==> src/rtl/rubiks_stream_rx_if.sv <==
// Cube-state serial link: the line input plus the decoded orientation word and its status strobes.
interface rubiks_stream_rx_if #(
    parameter int NBITS = 162
);
    logic             datastream;
    logic [NBITS-1:0] orientation;
    logic             valid;
    logic             busy;
    logic             frame_err;
    logic             parity_err;
    logic             color_err;

    modport master (
        output datastream,
        input  orientation, valid, busy, frame_err, parity_err, color_err
    );

    modport slave (
        input  datastream,
        output orientation, valid, busy, frame_err, parity_err, color_err
    );
endinterface

==> src/rtl/rubiks_stream_rx.sv <==
// Receives one framed NBITS-bit orientation word (start, data MSB-first, even parity, stop)
// and presents it in parallel after framing, parity and colour-code checks.
module rubiks_stream_rx #(
    parameter int CLKS_PER_BIT = 16,
    parameter int NBITS        = 162
) (
    input  logic              clk,
    input  logic              reset,
    rubiks_stream_rx_if.slave bus
);
    localparam int TW = (CLKS_PER_BIT > 1) ? $clog2(CLKS_PER_BIT) : 1;
    localparam int IW = $clog2(NBITS + 1);
    localparam int NF = NBITS / 3;
    localparam logic [TW-1:0] HALF_M1  = TW'(CLKS_PER_BIT / 2 - 1);
    localparam logic [TW-1:0] FULL_M1  = TW'(CLKS_PER_BIT - 1);
    localparam logic [IW-1:0] LAST_IDX = IW'(NBITS - 1);

    typedef enum logic [2:0] {
        IDLE, START, DATA, PARITY, STOP, EVAL, BREAK
    } state_e;

    state_e           state_q, state_d;
    logic             sync_q, rx_q;
    logic [TW-1:0]    tmr_q, tmr_d;
    logic [IW-1:0]    idx_q, idx_d;
    logic [NBITS-1:0] shift_q, shift_d;
    logic [NBITS-1:0] orient_q, orient_d;
    logic             par_q, par_d;
    logic             mism_q, mism_d;
    logic             stop_q, stop_d;
    logic             valid_q, valid_d;
    logic             ferr_q, ferr_d;
    logic             perr_q, perr_d;
    logic             cerr_q, cerr_d;
    logic             bad_color;

    // Codes 6 and 7 are the only ones with both upper bits set.
    always_comb begin
        bad_color = 1'b0;
        for (int unsigned k = 0; k < NF; k++) begin
            if (shift_q[3*k+1 +: 2] == 2'b11) bad_color = 1'b1;
        end
    end

    always_comb begin
        state_d  = state_q;
        tmr_d    = tmr_q + 1'b1;
        idx_d    = idx_q;
        shift_d  = shift_q;
        orient_d = orient_q;
        par_d    = par_q;
        mism_d   = mism_q;
        stop_d   = stop_q;
        valid_d  = 1'b0;
        ferr_d   = 1'b0;
        perr_d   = 1'b0;
        cerr_d   = 1'b0;
        case (state_q)
            IDLE: begin
                tmr_d = '0;
                if (!rx_q) state_d = START;
            end
            START: begin
                if (tmr_q == HALF_M1) begin
                    tmr_d   = '0;
                    idx_d   = '0;
                    par_d   = 1'b0;
                    state_d = rx_q ? IDLE : DATA;
                end
            end
            DATA: begin
                if (tmr_q == FULL_M1) begin
                    tmr_d   = '0;
                    shift_d = {shift_q[NBITS-2:0], rx_q};
                    par_d   = par_q ^ rx_q;
                    idx_d   = idx_q + 1'b1;
                    if (idx_q == LAST_IDX) state_d = PARITY;
                end
            end
            PARITY: begin
                if (tmr_q == FULL_M1) begin
                    tmr_d   = '0;
                    mism_d  = par_q ^ rx_q;
                    state_d = STOP;
                end
            end
            STOP: begin
                if (tmr_q == FULL_M1) begin
                    tmr_d   = '0;
                    stop_d  = rx_q;
                    state_d = EVAL;
                end
            end
            EVAL: begin
                // Decision is one cycle after the stop sample, in error-priority order.
                tmr_d = '0;
                if (!stop_q) begin
                    ferr_d  = 1'b1;
                    state_d = BREAK;
                end else if (mism_q) begin
                    perr_d  = 1'b1;
                    state_d = IDLE;
                end else if (bad_color) begin
                    cerr_d  = 1'b1;
                    state_d = IDLE;
                end else begin
                    orient_d = shift_q;
                    valid_d  = 1'b1;
                    state_d  = IDLE;
                end
            end
            BREAK: begin
                tmr_d = '0;
                if (rx_q) state_d = IDLE;
            end
            default: state_d = IDLE;
        endcase
    end

    always_ff @(posedge clk) begin
        if (!reset) begin
            sync_q   <= 1'b1;
            rx_q     <= 1'b1;
            state_q  <= IDLE;
            tmr_q    <= '0;
            idx_q    <= '0;
            shift_q  <= '0;
            orient_q <= '0;
            par_q    <= 1'b0;
            mism_q   <= 1'b0;
            stop_q   <= 1'b0;
            valid_q  <= 1'b0;
            ferr_q   <= 1'b0;
            perr_q   <= 1'b0;
            cerr_q   <= 1'b0;
        end else begin
            sync_q   <= bus.datastream;
            rx_q     <= sync_q;
            state_q  <= state_d;
            tmr_q    <= tmr_d;
            idx_q    <= idx_d;
            shift_q  <= shift_d;
            orient_q <= orient_d;
            par_q    <= par_d;
            mism_q   <= mism_d;
            stop_q   <= stop_d;
            valid_q  <= valid_d;
            ferr_q   <= ferr_d;
            perr_q   <= perr_d;
            cerr_q   <= cerr_d;
        end
    end

    assign bus.orientation = orient_q;
    assign bus.valid       = valid_q;
    assign bus.busy        = (state_q != IDLE);
    assign bus.frame_err   = ferr_q;
    assign bus.parity_err  = perr_q;
    assign bus.color_err   = cerr_q;
endmodule
==> src/flat_wrapper.sv <==
// flat-port wrapper written by rule: the top's interface ports become plain ports
module rubiks_stream_rx_flat 
#(
    parameter int CLKS_PER_BIT = 16,
    parameter int NBITS        = 162
)
  (clk, reset, bus_datastream, bus_orientation, bus_valid, bus_busy, bus_frame_err, bus_parity_err, bus_color_err);
  rubiks_stream_rx_if #(.NBITS(NBITS)) bus_i ();
  input  logic clk;
  input  logic reset;
  input wire logic [$bits(bus_i.datastream)-1:0] bus_datastream;
  output wire logic [$bits(bus_i.orientation)-1:0] bus_orientation;
  output wire logic [$bits(bus_i.valid)-1:0] bus_valid;
  output wire logic [$bits(bus_i.busy)-1:0] bus_busy;
  output wire logic [$bits(bus_i.frame_err)-1:0] bus_frame_err;
  output wire logic [$bits(bus_i.parity_err)-1:0] bus_parity_err;
  output wire logic [$bits(bus_i.color_err)-1:0] bus_color_err;
  assign bus_i.datastream = bus_datastream;
  assign bus_orientation = bus_i.orientation;
  assign bus_valid = bus_i.valid;
  assign bus_busy = bus_i.busy;
  assign bus_frame_err = bus_i.frame_err;
  assign bus_parity_err = bus_i.parity_err;
  assign bus_color_err = bus_i.color_err;
  rubiks_stream_rx #(.CLKS_PER_BIT(CLKS_PER_BIT), .NBITS(NBITS)) u_core (.clk(clk), .reset(reset), .bus(bus_i));
endmodule
==> config.mk <==
export PLATFORM = ihp-sg13g2
export DESIGN_NAME = rubiks_stream_rx_flat
export DESIGN_NICKNAME = d
export VERILOG_FILES = /design/src/rtl/rubiks_stream_rx_if.sv /design/src/rtl/rubiks_stream_rx.sv /design/src/flat_wrapper.sv
export SDC_FILE = /design/constraint.sdc
export NUM_CORES = 1
export LEC_CHECK = 0
export BUFFER_PORTS_ARGS = -buffer_cell sg13g2_buf_4
export CELL_PAD_IN_SITES_DETAIL_PLACEMENT = 2
export CELL_PAD_IN_SITES_GLOBAL_PLACEMENT = 2
export CORE_ASPECT_RATIO = 1.4
export CORE_MARGIN = 20
export CORE_UTILIZATION = 40
export CTS_CLUSTER_DIAMETER = 120
export DETAILED_ROUTE_END_ITERATION = 6
export GPL_TIMING_DRIVEN = 0
export HOLD_SLACK_MARGIN = 0.03
export PLACE_DENSITY = 0.91
export REMOVE_ABC_BUFFERS = 1
export SYNTH_ARGS = -nofsm -noshare
export SYNTH_HDL_FRONTEND = slang
export SYNTH_SLANG_ARGS = --single-unit
==> constraint.sdc <==
create_clock -name clk -period 1.6 [get_ports clk]
set_input_delay 0.08 -clock clk [delete_from_list [all_inputs] [get_ports clk]]
set_output_delay 0.08 -clock clk [all_outputs]
set_load 0.02 [all_outputs]
==> metrics.md, run 1 <==
| Metric | Value |
|---|---|
| Status | `finished, violations left` |
| Violated checks | `setup timing` |
| Post-Syn Area | `28,640 sq um` |
| Net count, final | `2,408` |
| Fin area | `40,790 sq um` |
| Crit path cell chain | `a22oi_1, nand4_1, buf_1, or4_2, buf_8, buf_4, buf_4, buf_4, o21ai_1, a21oi_1` |
| Placed insts | `2,272` |
| Peak ir drop on the vdd network | `19.79 mV` |
| Routed Antenna Nets | `0` |
| Leak | `2166 nW` |
| CTS clk-pin slew, worst paths | `0.03 ns` |
| Share of layout cells above drive strength 1 | `20.97%` |
| Worst hold stages | `3` |
| CP max stage delay | `0.30 ns` |
| Number of H-tree levels | `3` |
| R2r worst-path depth | `10` |
| Hold WC Path Type | `input pin to flop` |
| Gr busiest metal | `Metal2` |
| Dpl hpwl | `61,930 microns` |
| Routed vias | `17,200` |
| Fmax | `518.8 MHz` |
| Slew margin rel. | `86.38%` |
| Die Y | `356.6 microns` |
| Drc violations | `0` |
| Antenna violations before repair | `0` |
| Pins over their fanout limit | `0` |
| Total gr overflow | `0` |
| Power per standard cell area | `498.8 nW/um^2` |
| Synth warn | `1` |
| Most frequent cells in the layout | `tiehi, nand2_1, dfrbpq_1` |
| #FFs+latches synth | `348` |
| Largest net degree at the start of global routing | `9` |
| Hold WS | `0.1218 ns` |
| Yosys cell types | `28` |
| Critical path class | `flop to flop` |
| Ports | `170` |
| Worst-Skew Late Latency | `0.29 ns` |
| Clock root buffer | `buf_16` |
| Die width | `266.2 microns` |
| Arrival @ worst endpoint | `2.08 ns` |
| Setup crit end kind | `flop` |
| Clock Sinks | `348` |
| Pins Over Slew Limit | `0` |
| WP data required | `1.75 ns` |
| First drt pass iteration count | `4` |
| First-pass GRT wire length | `151,100 microns` |
| Multi-input logic area | `10,280 sq um` |
| Routed len/inst | `47.39 microns` |
| Average cell area after synthesis | `17.23 sq um` |
| Seq. cell area | `17,100 sq um` |
| Fin crit period | `1.928 ns` |
| GR Metal3 Demand/Resource | `18.93%` |
| Max cap viols | `0` |
| Sequential share of the synthesized area | `59.52%` |
| Final setup violation count | `244` |
| Grt Metal4 use | `1.068%` |
| # rows | `83` |
| CP max stage cell | `or4_2` |
| Slew @ Worst Pin | `0.3414 ns` |
| Most common cell after layout, fill and taps aside | `tiehi` |
| RSZ-0062 raised after global routing | `yes` |
| Area delta synth->final | `42.41%` |
| Via density | `7.141` |
| Setup TNS Final | `-41.47 ns` |
| CTS Buffer Depth | `3` |
| Die ar. | `94,920 sq um` |
| Number of DRC markers in iteration 0 | `1,462` |
| Final Hold Vio Count | `0` |
| Placer congestion estimate | `0.5028` |
| Final cell count without fillers | `2,408` |
| Most frequent CP cell | `buf_4` |
| Inserted Clock Buffers | `53` |
| Fill count | `4,014` |
| Total global-route track usage | `14.24%` |
| Post-Route WL | `114,100 microns` |
| Critical Path Fanout Max | `8` |
| Post-DP Area | `34,140 sq um` |
| Metal2 Use GR | `38.95%` |
| Port bufs | `169` |
| Final WS setup | `-0.3276 ns` |
| Vias in the first global route | `16,830` |
| Fin crit share | `120.5%` |
| CTS tree | `built` |
| Clock skew | `0.01299 ns` |
| Post-Syn Instances | `1,662` |
| Initial Utilization | `40.47%` |
| N_taps | `0` |
| Utilization after layout | `57.63%` |
| Critical path launch point type | `flop` |
| Diode count | `0` |
| Core Region | `70,780 sq um` |
==> timing repair <==
action                                  4_1_cts  5_1_grt
setup buffers                                56       38
gates resized for setup                     382      149
endpoints found under the hold margin         1        0
hold buffers                                  1        0
endpoints found under the setup margin      334      297
pin swaps                                    98      110
==> synthesized netlist by cell type, drive strengths merged <==
library cell | count | area [sq um]
a22oi | 28 | 303.8
and3 | 6 | 76.20
xnor2 | 3 | 43.55
nor2 | 17 | 123.4
xor2 | 1 | 14.52
a21o | 4 | 50.80
nand2b | 5 | 45.36
and4 | 5 | 72.58
buf | 179 | 1461
tiehi | 1 | 7.258
nand3 | 8 | 72.58
nand3b | 3 | 38.10
nor2b | 9 | 85.28
inv | 5 | 27.22
dfrbpq | 348 | 17050
or4 | 2 | 29.03
nor4 | 2 | 21.77
mux2 | 2 | 36.29
nand2 | 334 | 2424
a21oi | 339 | 3075
nand4 | 172 | 1872
nor3 | 3 | 27.22
and2 | 10 | 90.72
o21ai | 176 | 1597
==> through the flow <==
| stage | power, mW | worst slack, ns |
|---|---|---|
| global placement | 12.08 | -12.41 |
| global route | 20.60 | -0.3616 |
| finish | 20.35 | -0.3276 |
| floorplan | 12.03 | -6.274 |
| detailed placement | 12.13 | -1.439 |
| CTS | 20.04 | -0.1705 |
==> path summary, 6_finish.rpt <==
| check | from | endpoint | slack [ns] |
|---|---|---|---|
| setup reg to reg | u_core.shift_q[61] | u_core.bus.orientation[141] | -0.33 |
| hold / removal | reset | u_core.rx_q | 0.12 |
| hold reg to reg | u_core.bus.orientation[123] | u_core.bus.orientation[123] | 0.31 |
| setup / recovery | u_core.shift_q[61] | u_core.bus.orientation[141] | -0.33 |
==> cell type report <==
| type | instances | area share [%] |
|---|---|---|
| tie cells | 348 | 6.192 |
| clock buffers | 57 | 6.338 |
| repair buffers | 520 | 20.24 |
| flip-flops and latches | 348 | 41.93 |
| clock inverters | 1 | 0.02669 |
| multi-input cells | 1129 | 25.20 |
| inverters | 5 | 0.07117 |
==> per-layer routing <==
| metal | wire length, microns | share of wire [%] |
|---|---|---|
| Metal2 | 62560 | 55 |
| Metal3 | 42930 | 38 |
| Metal4 | 8516 | 7.5 |
| Metal5 | 98 | 0.086 |
==> cells by family after synthesis <==
family                    after synthesis  share of synthesized area [%]
muxes                                   2                         0.1267
AOI/OAI and AO/OA                     547                          17.55
buffers and inverters                 184                          5.194
DFF                                   348                          59.52
xor gates and xnor gates                4                         0.2027
and+or+nand+nor                       576                          17.38
other                                   1                        0.02534
==> registers in the layout (all words and copies together), names as in the netlist <==
signal                  count
u_core.par_q                1
u_core.bus.frame_err        1
u_core.state_q              3
u_core.idx_q                8
u_core.tmr_q                4
u_core.bus.parity_err       1
u_core.rx_q                 1
u_core.mism_q               1
u_core.bus.color_err        1
u_core.shift_q            162
u_core.stop_q               1
u_core.sync_q               1
u_core.bus.valid            1
u_core.bus.orientation    162
==> critical path: cells and delay by family (launching register included) <==
family	cells	cell delay, ns
AO/OA/AOI/OAI	3	0.48
flip-flops	1	0.22
AND/OR/NAND/NOR	2	0.54
buffers and inverters	5	0.55
==> power breakdown <==
group          internal (mW)  total [mW]  switching [mW]
logic                 0.0454       0.338           0.292
clock network           5.19        8.22            3.03
registers               11.8        11.8         0.00455
No activity file was read; power rests on OpenSTA's default activity.
==> run 2: changes to the inputs <==
--- a/config.mk
+++ b/config.mk
@@ -17,6 +17,7 @@
 export HOLD_SLACK_MARGIN = 0.03
 export PLACE_DENSITY = 0.91
 export REMOVE_ABC_BUFFERS = 1
+export SKIP_LAST_GASP = 1
 export SYNTH_ARGS = -nofsm -noshare
 export SYNTH_HDL_FRONTEND = slang
 export SYNTH_SLANG_ARGS = --single-unit
==> run 2 against run 1 <==
Largest cell class unchanged. Global-route usage is essentially flat. Sequential power is essentially flat. The flow still finishes with violations (setup timing). Utilization shrank 0.22 points. Critical endpoint is now u_core.bus.orientation[51].
==> metrics.md, run 2 (same netlist as run 1, synthesis figures left out) <==
| Metric | Value |
|---|---|
| Status | `finished, violations left` |
| Violated checks | `setup timing` |
| Fin crit period | `1.870 ns (-0.05742 ns)` |
| CTS tree | `built` |
| Fmax | `534.7 MHz (+3.1%)` |
| Peak ir drop on the vdd network | `15.04 mV (-24%)` |
| Hold WC Path Type | `input pin to flop` |
| Total global-route track usage | `14.28% (+0.040 points)` |
| CTS Buffer Depth | `3 (unchanged)` |
| Worst-Skew Late Latency | `0.29 ns (about the same)` |
| Die Y | `356.6 microns (unchanged)` |
| Placer congestion estimate | `0.5028 (unchanged)` |
| Flop-to-flop setup slack | `-0.27 ns (+0.06 ns)` |
| Slew margin rel. | `89.29% (+2.9 points)` |
| Share of layout cells above drive strength 1 | `20.76% (-0.21 points)` |
| Setup WS pre-CTS | `-1.439 ns (unchanged)` |
| Largest net degree at the start of global routing | `9 (unchanged)` |
| Drc violations | `0 (unchanged)` |
| Clock skew | `0.008738 ns (-0.004250 ns)` |
| Leak | `2174 nW (+0.38%)` |
| WP data required | `1.75 ns (about the same)` |
| Reg-to-reg endpoint | `u_core.bus.orientation[51]` |
| Fill count | `4,002 (-0.30%)` |
| Dpl hpwl | `61,930 microns (unchanged)` |
| Vias in the first global route | `16,980 (+0.93%)` |
| Fin crit share | `116.9% (-3.6 points)` |
| CTS clk-pin slew, worst paths | `0.03 ns (about the same)` |
| Critical path launch point type | `flop` |
| Number of H-tree levels | `3 (unchanged)` |
| Utilization after layout | `57.42% (-0.22 points)` |
| WHS Endpoint | `u_core.rx_q` |
| Routed vias | `17,130 (-0.36%)` |
| N_taps | `0 (unchanged)` |
| Setup crit end kind | `flop` |
| Worst hold stages | `3 (unchanged)` |
| Slew @ Worst Pin | `0.2684 ns (-0.07297 ns)` |
| Net count, final | `2,399 (-0.37%)` |
| First-pass GRT wire length | `151,700 microns (+0.40%)` |
| Crit path buffers/inverters | `5 (unchanged)` |
| Pins over their fanout limit | `0 (unchanged)` |
| Final Hold Vio Count | `0 (unchanged)` |
| R2r startpoint | `u_core.shift_q[151]` |
| Power per standard cell area | `499.8 nW/um^2 (+0.19%)` |
| # rows | `83 (unchanged)` |
| Post-Route WL | `112,000 microns (-1.9%)` |
| Final setup violation count | `166 (-32%)` |
| Arrival @ worst endpoint | `2.02 ns (-0.06 ns)` |
| Max cap viols | `0 (unchanged)` |
| RSZ-0062 raised after global routing | `yes` |
| CP max stage delay | `0.29 ns (about the same)` |
| Critical Path Fanout Max | `8 (unchanged)` |
| Antenna violations before repair | `0 (unchanged)` |
| Pins Over Slew Limit | `0 (unchanged)` |
| Fin area | `40,640 sq um (-0.37%)` |
| CP max stage cell | `or4_2` |
| Routed len/inst | `46.68 microns (-1.5%)` |
| Number of DRC markers in iteration 0 | `1,525 (+4.3%)` |
| Setup TNS Final | `-24.83 ns (+16.64 ns)` |
| Clock Sinks | `348 (unchanged)` |
| Post-DP Area | `34,140 sq um (unchanged)` |
| Crit path cell chain | `a22oi_1, nand4_1, buf_1, or4_2, buf_8, buf_4, buf_4, buf_8, o21ai_1, a21oi_1` |
| Via density | `7.142 (about the same)` |
| Most frequent cells in the layout | `tiehi, nand2_1, dfrbpq_1` |
| Total gr overflow | `0 (unchanged)` |
| Port bufs | `169 (unchanged)` |
| Ports | `170 (unchanged)` |
| Hold WS | `0.07586 ns (-0.04592 ns)` |
| Critical path class | `flop to flop` |
| Hold Startpoint | `reset` |
| Area delta synth->final | `41.88%` |
| Die ar. | `94,920 sq um (unchanged)` |
| Most common cell after layout, fill and taps aside | `tiehi` |
| Diode count | `0 (unchanged)` |
| Initial Utilization | `40.47% (unchanged)` |
| Final WS setup | `-0.2702 ns (+0.05742 ns)` |
| Core Region | `70,780 sq um (unchanged)` |
| R2r worst-path depth | `10 (unchanged)` |
| First drt pass iteration count | `5 (+1)` |
| Routed Antenna Nets | `0 (unchanged)` |
| Delay-heaviest family, CP | `simple AND/OR/NAND/NOR gates` |
| Die width | `266.2 microns (unchanged)` |
| Clock root buffer | `buf_16` |
| Inserted Clock Buffers | `53 (unchanged)` |
run 2: cell count changes in the layout (fill, tap and decap cells not counted), sizes merged:
| cell | change |
|---|---|
| buf | -9 |
run 2: worst register-to-register path, stage by stage (launching register included):
cell and delay (ns):
dfrbpq_2 0.18, a22oi_1 0.22, nand4_1 0.24, buf_1 0.12
or4_2 0.29, buf_8 0.11, buf_4 0.09, buf_4 0.11
buf_8 0.10, o21ai_1 0.14, a21oi_1 0.13
run 2: metrics by stage:
stage,instances,total power [mW]
6_report,2399,20.31
5_1_grt,2399,20.61
4_1_cts,2381,20.04
3_5_place_dp,2272,12.13
3_3_place_gp,1999,12.08
2_1_floorplan,1830,12.03
run 2: power breakdown:
part	internal, mW	switching [mW]
sequential	11.8	0.00399
combinational	0.0462	0.285
clock	5.19	3.00
total	17.0	3.28
run 2: area by class of cell:
| type | count | area (sq um) | area share (%) |
|---|---|---|---|
| repair buffers | 511 | 8090 | 19.91 |
| clock inverters | 1 | 10.89 | 0.02679 |
| flip-flops and latches | 348 | 17100 | 42.08 |
| tie cells | 348 | 2526 | 6.215 |
| inverters | 5 | 30.84 | 0.07590 |
| clock buffers | 57 | 2586 | 6.362 |
| multi-input cells | 1129 | 10290 | 25.33 |
run 2: layer usage:
metal	routed length [microns]	vias up	track usage [%]
Metal2	60930	8932	38.88
Metal5	225	-	0.05522
Metal4	8036	20	1.171
Metal3	42780	862	19.00
Metal1	-	7319	-
run 2: repair_timing:
| item | CTS | global route |
|---|---|---|
| endpoints found under the hold margin | 1 | 0 |
| hold buffers | 1 | 0 |
| setup buffers | 56 | 28 |
| cloned | 0 | 0 |
| resized for setup | 377 | 150 |
| endpoints found under the setup margin | 334 | 295 |
| pin swaps | 94 | 130 |
run 2: worst max path at each step:
stage,from,endpoint,slack (ns),depth (start not counted)
floorplan,u_core.state_q[0],u_core.bus.orientation[0],-6.27,5
global placement,u_core.shift_q[85],u_core.bus.orientation[51],-12.41,5
detailed placement,u_core.state_q[1],u_core.bus.orientation[81],-1.44,15
CTS,u_core.state_q[0],u_core.bus.orientation[155],-0.17,13
global route,u_core.shift_q[49],u_core.bus.orientation[81],-0.40,10
finish,u_core.shift_q[151],u_core.bus.orientation[51],-0.27,10
==> run 3: changes to the inputs <==
--- a/config.mk
+++ b/config.mk
@@ -15,8 +15,9 @@
 export DETAILED_ROUTE_END_ITERATION = 6
 export GPL_TIMING_DRIVEN = 0
 export HOLD_SLACK_MARGIN = 0.03
-export PLACE_DENSITY = 0.91
+export PLACE_DENSITY_LB_ADDON = 0.1
 export REMOVE_ABC_BUFFERS = 1
+export SETUP_SLACK_MARGIN = 0.15
 export SKIP_LAST_GASP = 1
 export SYNTH_ARGS = -nofsm -noshare
 export SYNTH_HDL_FRONTEND = slang
==> run 3 against run 2 <==
The flow still finishes with violations (setup timing). Global-route usage shrank 2.6 points. Critical path depth up 1. First-iteration DRC count is 37% lower. Worst setup slack got worse by 0.038 ns. Clock power fell by 2%. Clock skew up 0.0063 ns. Non-clock buffer count rose by 18. Utilization increased by 1.3 points. Sequential share of layout area down 0.97 points. Combinational power is 7.5% lower. Register-to-register slack worse by 0.04 ns.
==> metrics.md, run 3 (same netlist as run 1, synthesis figures left out) <==
| Metric | Value |
|---|---|
| Routed Antenna Nets | `0 (unchanged)` |
| Setup crit end kind | `flop` |
| Die width | `266.2 microns (unchanged)` |
| Fin crit share | `119.3% (+2.4 points)` |
| Most frequent cells in the layout | `tiehi, a21oi_1, nand2_1` |
| Ports | `170 (unchanged)` |
| Most frequent CP cell | `buf_16` |
| Multi-input logic area | `10,190 sq um (-1.0%)` |
| Largest net degree at the start of global routing | `9 (unchanged)` |
| First drt pass iteration count | `4 (-1)` |
| Antenna violations before repair | `0 (unchanged)` |
| Final setup violation count | `164 (-1.2%)` |
| Routed Metal4 length | `3535 microns (-56%)` |
| R2r startpoint | `u_core.shift_q[61]` |
| CTS tree | `built` |
| Power per standard cell area | `483.2 nW/um^2 (-3.3%)` |
| Critical Path Fanout Max | `8 (unchanged)` |
| Dpl hpwl | `60,250 microns (-2.7%)` |
| Diode count | `0 (unchanged)` |
| Total global-route track usage | `11.71% (-2.6 points)` |
| Number of DRC markers in iteration 0 | `967 (-37%)` |
| CP max stage delay | `0.22 ns (-0.07 ns)` |
| Area delta synth->final | `45.13%` |
| Clock root buffer | `buf_16` |
| Placer congestion estimate | `0.4989 (-0.78%)` |
| Core Region | `70,780 sq um (unchanged)` |
| Violated checks | `setup timing` |
| Hold Startpoint | `reset` |
| Inserted Clock Buffers | `53 (unchanged)` |
| Placed insts | `2,272 (unchanged)` |
| Most common cell after layout, fill and taps aside | `tiehi` |
| Worst hold stages | `3 (unchanged)` |
| Pins over their fanout limit | `0 (unchanged)` |
| Fmax | `524.0 MHz (-2.0%)` |
| Total Power | `20.09 mW (-1.1%)` |
| Port bufs | `169 (unchanged)` |
| Hold WC Path Type | `input pin to flop` |
| CP max stage cell | `dfrbpq_1` |
| Utilization after layout | `58.73% (+1.3 points)` |
| Share of layout cells above drive strength 1 | `20.23% (-0.53 points)` |
| Status | `finished, violations left` |
| R2r worst-path depth | `11 (+1)` |
| Metal3 WL post-DR | `37,290 microns (-13%)` |
| Initial Utilization | `40.47% (unchanged)` |
| Critical path class | `flop to flop` |
| WHS Endpoint | `u_core.sync_q` |
| Die ar. | `94,920 sq um (unchanged)` |
| Fill count | `4,000 (-0.050%)` |
| Slew margin rel. | `89.59% (+0.30 points)` |
| Routed vias | `15,450 (-9.8%)` |
| N_taps | `0 (unchanged)` |
| Number of H-tree levels | `3 (unchanged)` |
| Final Hold Vio Count | `0 (unchanged)` |
| WP data required | `1.73 ns (-0.02 ns)` |
| Total gr overflow | `0 (unchanged)` |
| # rows | `83 (unchanged)` |
| Slew @ Worst Pin | `0.2610 ns (-0.007454 ns)` |
| Final cell count without fillers | `2,417 (+0.75%)` |
| Pins Over Slew Limit | `0 (unchanged)` |
| RSZ-0062 raised after global routing | `yes` |
| CTS Buffer Depth | `3 (unchanged)` |
| Leak | `2126 nW (-2.2%)` |
| Routed len/inst | `38.70 microns (-17%)` |
| Clock Sinks | `348 (unchanged)` |
| Arrival @ worst endpoint | `2.04 ns (+0.02 ns)` |
| Crit path cell chain | `a22oi_1, nand4_1, buf_2, nor4_2, buf_4, buf_16, buf_16, buf_16, buf_16, nand4_1, a21oi_1` |
| Critical path launch point type | `flop` |
| Drc violations | `0 (unchanged)` |
| Final WS setup | `-0.3086 ns (-0.03836 ns)` |
| Seq. cell area | `17,090 sq um (about the same)` |
| Reg-to-reg endpoint | `u_core.bus.orientation[71]` |
| Flop-to-flop setup slack | `-0.31 ns (-0.04 ns)` |
| Fin crit period | `1.909 ns (+0.03836 ns)` |
| Via density | `6.394 (-10%)` |
| Post-Route WL | `93,550 microns (-16%)` |
| Setup TNS Final | `-26.97 ns (-2.137 ns)` |
| Worst-Skew Late Latency | `0.29 ns (about the same)` |
| Vias in the first global route | `15,850 (-6.7%)` |
| Net count, final | `2,417 (+0.75%)` |
| Peak ir drop on the vdd network | `17.10 mV (+14%)` |
| Max cap viols | `0 (unchanged)` |
| Die Y | `356.6 microns (unchanged)` |
| Clock skew | `0.01501 ns (+0.006272 ns)` |
| First-pass GRT wire length | `127,300 microns (-16%)` |
| DRT Metal2 WL | `52,710 microns (-13%)` |
| CTS clk-pin slew, worst paths | `0.03 ns (about the same)` |
run 3: metal layers:
layer	track usage [%]	part of all wire [%]
Metal5	0	0.0053
Metal4	0.3678	3.8
Metal3	16.99	40
Metal2	30.78	56
run 3: final cells by class:
| class | instances | share of cell area [%] |
|---|---|---|
| multi-input combinational | 1129 | 24.51 |
| clock inverter | 1 | 0.02619 |
| timing repair buffer | 529 | 21.99 |
| inverter | 5 | 0.06547 |
| tie | 348 | 6.075 |
| sequential | 348 | 41.12 |
| clock buffer | 57 | 6.219 |
run 3: worst max path at each step:
stage / endpoint / cells after the start / slack [ns] / start
3_5_place_dp: u_core.bus.orientation[140] / 13 / -1.22 / u_core.state_q[0]
5_1_grt: u_core.bus.orientation[71] / 11 / -0.46 / u_core.shift_q[61]
2_1_floorplan: u_core.bus.orientation[0] / 5 / -6.27 / u_core.state_q[0]
4_1_cts: u_core.bus.orientation[93] / 10 / -0.04 / u_core.shift_q[127]
3_3_place_gp: u_core.bus.orientation[52] / 5 / -13.23 / u_core.shift_q[142]
6_report: u_core.bus.orientation[71] / 11 / -0.31 / u_core.shift_q[61]
run 3: per-stage QoR:
stage | worst slack [ns] | hold slack (ns) | cell area (sq um)
2_1_floorplan | -6.274 | 0.1533 | 29700
3_3_place_gp | -13.23 | 0.2425 | 32150
3_5_place_dp | -1.220 | 0.2465 | 34140
4_1_cts | -0.03789 | 0.07069 | 39720
5_1_grt | -0.4551 | 0.1077 | 41570
6_report | -0.3086 | 0.1497 | 41570
run 3: where the power goes:
part / internal [mW] / switching (mW) / total [mW]
clock network: 5.19 / 2.80 / 7.99
registers: 11.8 / 0.00368 / 11.8
logic: 0.0530 / 0.253 / 0.307
total: 17.0 / 3.06 / 20.1
run 3: worst max-delay path: cells and delay by family (launching register included):
family          cells  cell delay (ns)
buf+inv             6             0.63
simple gates        3             0.51
compound gates      2             0.38
flops               1             0.22
run 3: what timing repair did:
item | 4_1_cts | 5_1_grt
setup endpoints to repair | 322 | 333
gates resized for setup | 402 | 169
setup buffers | 47 | 39
pin swaps | 156 | 141
endpoints found under the hold margin | 1 | 0
hold buffers | 1 | 0
